===== src/rtl/serial_add_pkg.sv =====
// Shared types and constants for the bit-serial adder controller.
package serial_add_pkg;

  localparam int unsigned DefaultWidth = 8;

  typedef enum logic [1:0] {
    StIdle,
    StRun,
    StDone
  } state_e;

endpackage


===== src/rtl/serial_add_ctrl_if.sv =====
// Request/result bundle of the bit-serial adder; slave side is the adder itself.
interface serial_add_ctrl_if
  import serial_add_pkg::*;
#(
  parameter int unsigned N = DefaultWidth
);

  logic         start;
  logic         abort;
  logic [N-1:0] a;
  logic [N-1:0] b;
  logic         cin;
  logic         busy;
  logic         done;
  logic [N-1:0] sum;
  logic         cout;

  modport master (
    output start, abort, a, b, cin,
    input  busy, done, sum, cout
  );

  modport slave (
    input  start, abort, a, b, cin,
    output busy, done, sum, cout
  );

endinterface


===== src/rtl/FA.sv =====
// Gate-level single-bit full adder cell.
module FA (
  input  wire a_i,
  input  wire b_i,
  input  wire ci_i,
  output wire s_o,
  output wire co_o
);

  wire ab_x;
  wire ab_a;
  wire c_a;

  xor g_x0 (ab_x, a_i, b_i);
  xor g_x1 (s_o, ab_x, ci_i);
  and g_a0 (ab_a, a_i, b_i);
  and g_a1 (c_a, ab_x, ci_i);
  or  g_o0 (co_o, ab_a, c_a);

endmodule


===== src/rtl/serial_add_ctrl.sv =====
// Bit-serial adder: one full-adder cell, LSB first, one bit per RUN cycle.
// Result and carry-out are registered and held between completions.
module serial_add_ctrl
  import serial_add_pkg::*;
#(
  parameter int unsigned N = DefaultWidth
) (
  input logic             clk,
  input logic             rst_n,
  serial_add_ctrl_if.slave bus
);

  localparam int unsigned CntW = $clog2(N);

  state_e          state_q;
  logic [N-1:0]    a_q;
  logic [N-1:0]    b_q;
  logic [N-1:0]    work_q;
  logic [N-1:0]    sum_q;
  logic            carry_q;
  logic            cout_q;
  logic            busy_q;
  logic            done_q;
  logic [CntW-1:0] cnt_q;

  logic fa_s;
  logic fa_co;

  FA u_fa (
    .a_i  (a_q[0]),
    .b_i  (b_q[0]),
    .ci_i (carry_q),
    .s_o  (fa_s),
    .co_o (fa_co)
  );

  always_ff @(posedge clk or negedge rst_n) begin
    if (!rst_n) begin
      state_q <= StIdle;
      a_q     <= '0;
      b_q     <= '0;
      work_q  <= '0;
      sum_q   <= '0;
      carry_q <= 1'b0;
      cout_q  <= 1'b0;
      busy_q  <= 1'b0;
      done_q  <= 1'b0;
      cnt_q   <= '0;
    end else begin
      done_q <= 1'b0;
      unique case (state_q)
        StIdle: begin
          // abort is meaningless here, so start wins when both are high
          if (bus.start) begin
            a_q     <= bus.a;
            b_q     <= bus.b;
            carry_q <= bus.cin;
            cnt_q   <= '0;
            busy_q  <= 1'b1;
            state_q <= StRun;
          end
        end
        StRun: begin
          if (bus.abort) begin
            busy_q  <= 1'b0;
            state_q <= StIdle;
          end else begin
            work_q  <= {fa_s, work_q[N-1:1]};
            carry_q <= fa_co;
            a_q     <= a_q >> 1;
            b_q     <= b_q >> 1;
            cnt_q   <= cnt_q + 1'b1;
            if (cnt_q == CntW'(N - 1)) begin
              sum_q   <= {fa_s, work_q[N-1:1]};
              cout_q  <= fa_co;
              done_q  <= 1'b1;
              state_q <= StDone;
            end
          end
        end
        StDone: begin
          busy_q  <= 1'b0;
          state_q <= StIdle;
        end
        default: begin
          busy_q  <= 1'b0;
          state_q <= StIdle;
        end
      endcase
    end
  end

  assign bus.busy = busy_q;
  assign bus.done = done_q;
  assign bus.sum  = sum_q;
  assign bus.cout = cout_q;

endmodule


===== src/flat_wrapper.sv =====
// flat-port wrapper written by rule: the top's interface ports become plain ports
module serial_add_ctrl_flat import serial_add_pkg::*;
#(
  parameter int unsigned N = DefaultWidth
)
  (clk, rst_n, bus_start, bus_abort, bus_a, bus_b, bus_cin, bus_busy, bus_done, bus_sum, bus_cout);
  serial_add_ctrl_if #(.N(N)) bus_i ();
  input logic clk;
  input logic rst_n;
  input wire logic [$bits(bus_i.start)-1:0] bus_start;
  input wire logic [$bits(bus_i.abort)-1:0] bus_abort;
  input wire logic [$bits(bus_i.a)-1:0] bus_a;
  input wire logic [$bits(bus_i.b)-1:0] bus_b;
  input wire logic [$bits(bus_i.cin)-1:0] bus_cin;
  output wire logic [$bits(bus_i.busy)-1:0] bus_busy;
  output wire logic [$bits(bus_i.done)-1:0] bus_done;
  output wire logic [$bits(bus_i.sum)-1:0] bus_sum;
  output wire logic [$bits(bus_i.cout)-1:0] bus_cout;
  assign bus_i.start = bus_start;
  assign bus_i.abort = bus_abort;
  assign bus_i.a = bus_a;
  assign bus_i.b = bus_b;
  assign bus_i.cin = bus_cin;
  assign bus_busy = bus_i.busy;
  assign bus_done = bus_i.done;
  assign bus_sum = bus_i.sum;
  assign bus_cout = bus_i.cout;
  serial_add_ctrl #(.N(N)) u_core (.clk(clk), .rst_n(rst_n), .bus(bus_i));
endmodule

===== config.mk =====
export PLATFORM = asap7
export DESIGN_NAME = serial_add_ctrl_flat
export DESIGN_NICKNAME = d
export VERILOG_FILES = /design/src/rtl/serial_add_pkg.sv /design/src/rtl/serial_add_ctrl_if.sv /design/src/rtl/FA.sv /design/src/rtl/serial_add_ctrl.sv /design/src/flat_wrapper.sv
export SDC_FILE = /design/constraint.sdc
export NUM_CORES = 1
export LEC_CHECK = 0
export BUFFER_PORTS_ARGS = -buffer_cell BUFx2_ASAP7_75t_R
export CAP_MARGIN = 20
export CORE_MARGIN = 3
export CORE_UTILIZATION = 57
export CORNER = BC
export CTS_CLUSTER_DIAMETER = 8
export DETAILED_ROUTE_END_ITERATION = 8
export GPL_TIMING_DRIVEN = 0
export PLACE_DENSITY = 0.78
export SYNTH_ARGS = -nofsm -noshare
export SYNTH_HDL_FRONTEND = slang
export SYNTH_SLANG_ARGS = --single-unit

===== constraint.sdc =====
# times in ps, capacitances in fF
create_clock -name clk -period 180 [get_ports clk]
set_clock_uncertainty 5 [all_clocks]
set_input_delay 9 -clock clk [delete_from_list [all_inputs] [get_ports clk]]
set_output_delay 9 -clock clk [all_outputs]
set_load 3 [all_outputs]

After elaboration in Yosys (flattened, before gate mapping)

Cells that the tools add are included.
Widths: inputs -> output; s select.

Reductions and logical operators: 7
Add/subtract/negate cells: 1
Eq/ne operators: 6
Bitwise logic cells: 6
Muxes and demuxes: 22

Operator list:

| kind                | number |
|---|---|
| $mux 8              | 4 |
| $pmux 8 s2          | 2 |
| $mux 1              | 7 |
| $mux 2              | 3 |
| $mux 3              | 2 |
| $ne 2x2->1 const B  | 3 |
| $pmux 3 s2          | 1 |
| $reduce_and 2->1    | 3 |
| $reduce_and 3->1    | 2 |
| $pmux 1 s2          | 2 |
| $pmux 2 s2          | 1 |
| $add 3x1->3 const B | 1 |
| $eq 3x3->1 const B  | 1 |
| $ne 3x2->1 const B  | 1 |
| $and 1x1->1         | 2 |
| $eq 2x1->1 const B  | 1 |
| $logic_not 2->1     | 1 |
| $reduce_bool 2->1   | 1 |
| $xor 1x1->1         | 2 |
| $not 1->1           | 1 |
| $or 1x1->1          | 1 |

Output and inout port bits: 11
Word-level logic and storage cells: 52
Flip-flop bits (word level): 41
Input port bits: 21

Depth between registers and ports, before layout

Depth in word-level cells: 5
Depth in mapped cells: 6
Mapped depth without buffers: 5

Hierarchy

From an unflattened synthesis, not the netlist that was laid out.

Cells, all modules: 196
Area total of the unflattened synthesis: 29.058 um2

By module, submodules not included:

| module          | cells each | times used | seq. area each (um2) | area an instance (um2) |
|---|---|---|---|---|
| serial_add_ctrl | 193        | 1          | 15.163               | 28.708 |
| FA              | 3          | 1          | 0.000                | 0.350 |

Worst setup path after synthesis

OpenSTA, ideal clock, no wires.

Path type: reg2reg
From: reg u_core.state_q[0]
To: reg u_core.a_q[0]
Arrival: 148.8 ps
Period minus slack after synthesis: 168.9 ps
Stages on the path, launching flop included: 6
Library setup time: 15.1 ps
Path buffers: 3
Data required time: 159.9 ps
Path slack: 11.1 ps
Path through: DFFASRHQNx1 -> BUFx2 -> OA31x2 -> BUFx3 -> BUFx3 -> AOI21x1

Cells in the longest elaborated chain, start to end: 3
Elaborated cells between the ends (all ways): 7
Classes of those cells: eq/ne (3); mux (1); reduce/logical (3)

Ends and longest elaborated chain:

| item                                                      | RTL line              | source |
|---|---|---|
| from (decl)                                               | serial_add_ctrl.sv:15 | `state_e state_q;` |
| from (signal assigned)                                    | serial_add_ctrl.sv:39 | `state_q <= StIdle;` |
| from (signal assigned)                                    | serial_add_ctrl.sv:60 | `state_q <= StRun;` |
| from (signal assigned)                                    | serial_add_ctrl.sv:66 | `state_q <= StIdle;` |
| $eq 2x1->1 or $logic_not 2->1 (tied branches)             | serial_add_ctrl.sv:51 | `unique case (state_q)` |
| $ne 2x2->1 (no line) or $reduce_bool 2->1 (tied branches) | n/a                   |  |
| $reduce_and 3->1 (no line)                                | n/a                   |  |
| to (signal assigned)                                      | serial_add_ctrl.sv:55 | `a_q <= bus.a;` |
| to (signal assigned)                                      | serial_add_ctrl.sv:70 | `a_q <= a_q >> 1;` |
| to (decl)                                                 | serial_add_ctrl.sv:16 | `logic [N-1:0] a_q;` |

Parallel ways exist; a longest one is shown, timed or not.
A chain may end at the register's enable or synchronous reset.

Final worst setup path

From: reg u_core.state_q[1]
To: reg u_core.a_q[6]

The elaborated chain is that of the path after synthesis.

==> impl_table.tex <==
\begin{tabular}{lr}
\hline
Metric & Value \\
\hline
\multicolumn{2}{l}{\textbf{Outcome}} \\
Status & finished clean \\
\multicolumn{2}{l}{\textbf{Die}} \\
Initial core utilization & 61.0\% \\
Number of rows in the core area & 25 \\
Chip Width & 13.1 µm \\
Boundary pin count & 32 \\
Total die area & 173 µm² \\
Die outline height & 13.1 µm \\
Placeable core region & 47.7 µm² \\
\multicolumn{2}{l}{\textbf{Clock tree}} \\
TritonCTS clock tree & built \\
Sink count of the clock tree & 40 \\
Largest buffer count on any clock path & 2 \\
Clock transition at the register clock pins on the worst setup and hold paths after CTS & 30 ps \\
Clock latency reported for the late side of the worst-skew pair & 41 ps \\
Root Buffer & BUFx2 \\
Number of buffers created by CTS & 5 \\
H-tree levels & 2 \\
\multicolumn{2}{l}{\textbf{Place}} \\
Count of input and output buffers & 31 \\
Final weighted congestion of routability-driven global placement & 0.531 \\
Worst Setup Slack post-DPL & -0.487 ps \\
Half-perimeter wire length after placement & 412 µm \\
\multicolumn{2}{l}{\textbf{STA}} \\
Final slew viol count & 0 \\
Portion of the clock cycle consumed by the worst path in the final layout & 99.2\% \\
RSZ-0062 raised after global routing & yes \\
Final Critical Period & 179 ps \\
Worst slack on hold paths & 3.23 ps \\
Top achievable clock speed & 5.60 GHz \\
Worst setup slack after layout & 1.45 ps \\
Worst slew margin relative to its limit & 60.2\% \\
Final setup violation count & 0 \\
Number of endpoints with negative hold slack in the final report & 0 \\
Slew of the pin with the lowest slew margin & 127 ps \\
\multicolumn{2}{l}{\textbf{Critical path}} \\
Kind of end point of the critical path & flop \\
Largest stage delay on the critical path & 47 ps \\
Critical Path RT & 201 ps \\
CP arrival & 200 ps \\
Crit-path most repeated cell & BUFx6f \\
Critical Path Source Type & flop \\
Worst path slowest cell & DFFASRHQNx1 \\
Buf+Inv Stages, Crit Path & 2 \\
Crit path max fanout & 10 \\
Class of the most critical setup path & reg2reg \\
Ordered cell list for the critical path & BUFx6f > AND3x1 > AO31x2 > BUFx6f > OA211x2 > AOI21x1 \\
Top Family by Delay on Critical Path & compound AO/OA/AOI/OAI gates \\
\multicolumn{2}{l}{\textbf{Synthesis}} \\
Number of distinct library cells after synthesis & 24 \\
Area of the mapped netlist & 29.1 µm² \\
Flop and latch count out of synthesis & 40 \\
Cell count after synthesis & 195 \\
Flip-flop cell with the highest count after synthesis & DFFASRHQNx1 \\
Async set-or-reset flop fraction in the synthesized netlist & 100\% \\
Leading cell types by count after synthesis & DFFASRHQNx1, INVx1, AOI21x1, AND2x2, OR3x1 \\
Proportion of netlist area held by the largest area contributor & 52.1\% \\
Ranking of synthesized cells by area & DFFASRHQNx1, AOI21x1, OA211x2 \\
Post-Synthesis Mean Instance Area & 0.149 µm² \\
Biggest area consumer among synthesized cells & DFFASRHQNx1 \\
Count leader, synth & DFFASRHQNx1 \\
Total number of yosys warnings & 1 \\
Proportion of synthesized chip area in sequential cells & 52.1\% \\
\multicolumn{2}{l}{\textbf{Detailed routing}} \\
Total number of vias & 2110 \\
Total routed wirelength & 588 µm \\
Remaining design rule violation count & 0 \\
Number of iterations in the first detailed-routing pass & 4 \\
Routed vias/inst & 5.77 \\
WL per Instance & 1.61 µm \\
Antenna Nets Post-Route & 0 \\
Number of DRC markers in iteration 0 & 50 \\
\multicolumn{2}{l}{\textbf{Cells and area}} \\
Proportion of layout cells with a drive suffix above 1 & 42.1\% \\
Area growth, synth to finish & 33.1\% \\
Antenna Cells & 0 \\
Nets & 337 \\
\multicolumn{2}{l}{\textbf{GRT}} \\
M3 usage & 8.04\% \\
Largest net degree at the start of global routing & 41 \\
Overall overflow remaining after global route & 0 \\
First-pass GRT wire length & 978 µm \\
M2 usage & 8.66\% \\
Total global-route track usage & 4.24\% \\
Busiest layer in global routing & M2 \\
Global-route M4 utilization & 2.23\% \\
Number of global-route vias before repair & 2079 \\
\multicolumn{2}{l}{\textbf{Power}} \\
Power Internal & 0.000668 W \\
Sw Pwr & 0.000353 W \\
Switching fraction of total power & 34.6\% \\
Portion of total power attributed to combinational logic & 31.7\% \\
Worst supply voltage drop on vdd & 6.34 mV \\
Lkg Pwr & 20.3 nW \\
Areal power density over the cells & 26300 nW/µm² \\
Relative contribution of the clock network to total power & 18.5\% \\
Proportion of power drawn by flip-flops and latches & 49.9\% \\
\multicolumn{2}{l}{\textbf{Flow run}} \\
Reported max-cap violation count & 0 \\
\multicolumn{2}{l}{\textbf{Min path}} \\
Class of the most critical hold timing path & in2async \\
\hline
\end{tabular}
==> per-layer routing <==
layer	wire length, µm	up-vias
M7	0	-
M6	0	0
M5	30	0
M4	71	25
M3	287	119
M2	199	1133
M1	-	833
==> final cells by class <==
| type | count | area [µm²] |
|---|---|---|
| sequential | 40 | 15.2 |
| multi-input combinational | 103 | 11.0 |
| fill | 236 | 8.97 |
| timing repair buffer | 74 | 5.54 |
| inverter | 39 | 1.75 |
| tie | 40 | 1.75 |
| tap | 50 | 1.46 |
| buffer | 12 | 1.44 |
| clock buffer | 6 | 0.539 |
| clock inverter | 2 | 0.175 |
==> per-stage QoR <==
step / util [%] / std cells / total power [W] / cell area, µm² / setup TNS, ps
2_1_floorplan: - / 234 / 0.000757 / 30.8 / 0
3_3_place_gp: 72.4 / 315 / 0.000803 / 34.6 / -0.277
3_5_place_dp: 72.4 / 315 / 0.000807 / 34.6 / -0.822
4_1_cts: 80.2 / 363 / 0.00101 / 38.3 / 0
5_1_grt: 81.2 / 366 / 0.00106 / 38.8 / -15.7
6_report: 81.2 / 366 / 0.00102 / 38.8 / 0
==> power by group through the flow <==
| stage | Sequential (W) | Combinational, W | Clock, W |
|---|---|---|---|
| global placement | 0.000517 | 0.000286 | 0 |
| finish | 0.000509 | 0.000323 | 0.000188 |
| floorplan | 0.000510 | 0.000247 | 0 |
| CTS | 0.000508 | 0.000315 | 0.000190 |
| global route | 0.000515 | 0.000341 | 0.000201 |
| detailed placement | 0.000518 | 0.000288 | 0 |
==> worst paths after layout <==
kind	start	to	cells after the start	slack (ps)
worst max register to register	u_core.state_q[1]$_DFFE_PN0P_	u_core.a_q[6]$_DFFE_PN0P_	6	1
worst min register to register	u_core.a_q[3]$_DFFE_PN0P_	u_core.a_q[3]$_DFFE_PN0P_	1	34
worst min-delay path	rst_n	u_core.b_q[4]$_DFFE_PN0P_	3	3
worst max-delay path	u_core.state_q[1]$_DFFE_PN0P_	u_core.a_q[6]$_DFFE_PN0P_	6	1
max in group asynchronous	rst_n	u_core.bus.sum[6]$_DFFE_PN0P_	3	135
min in group clk	bus_abort	u_core.b_q[2]$_DFFE_PN0P_	4	4
==> cell families after synthesis <==
logic type	count (synthesis)	synth area share [%]
simple gates	44	13.5
flops	40	52.1
buf+inv	51	10.2
fa+ha+maj	1	0.701
compound gates	58	23.4
other cells	1	0.150
==> what timing repair did <==
action                     CTS  global route
setup buffers                2             1
resized for setup            1             9
hold endpoints to repair    59             1
hold buffers                38             1
setup endpoints to repair   17            18
cloned                       0             1
pin swaps                    0             1
==> cell usage in the layout, fill, tap and decap left out <==
master / synthesis / layout
OR4x1: 1 / 1
DFFASRHQNx1: 40 / 40
AO22x1: 1 / 1
BUFx6f: 4 / 8
AND3x1: 4 / 4
BUFx4f: 0 / 2
OA21x2: 2 / 2
INVx2: 1 / 1
AO21x1: 5 / 5
AO32x1: 1 / 1
BUFx8: 0 / 1
NAND3x1: 1 / 1
FAx1: 1 / 1
AOI21x1: 31 / 31
AND2x2: 18 / 18
NOR2x1: 2 / 2
BUFx3: 3 / 3
OA211x2: 15 / 15
INVx5: 0 / 1
OAI21x1: 1 / 1
TIEHIx1: 1 / 40
INVx1: 37 / 37
OR3x1: 18 / 18
INVx3: 1 / 2
OA31x2: 1 / 1
BUFx2: 5 / 78
AO31x2: 1 / 1
==> worst min-delay path: cells and delay by family <==
family                 cells  cell delay [ps]
buffers and inverters      3               73
==> sequential cells by signal (all words and copies together) (netlist names) <==
register,count
u_core.bus.busy,1
u_core.bus.done,1
u_core.cnt_q,3
u_core.state_q,2
u_core.b_q,8
u_core.a_q,8
u_core.bus.cout,1
u_core.bus.sum,8
u_core.work_q,7
u_core.carry_q,1
(Power assumes the default switching activity.)
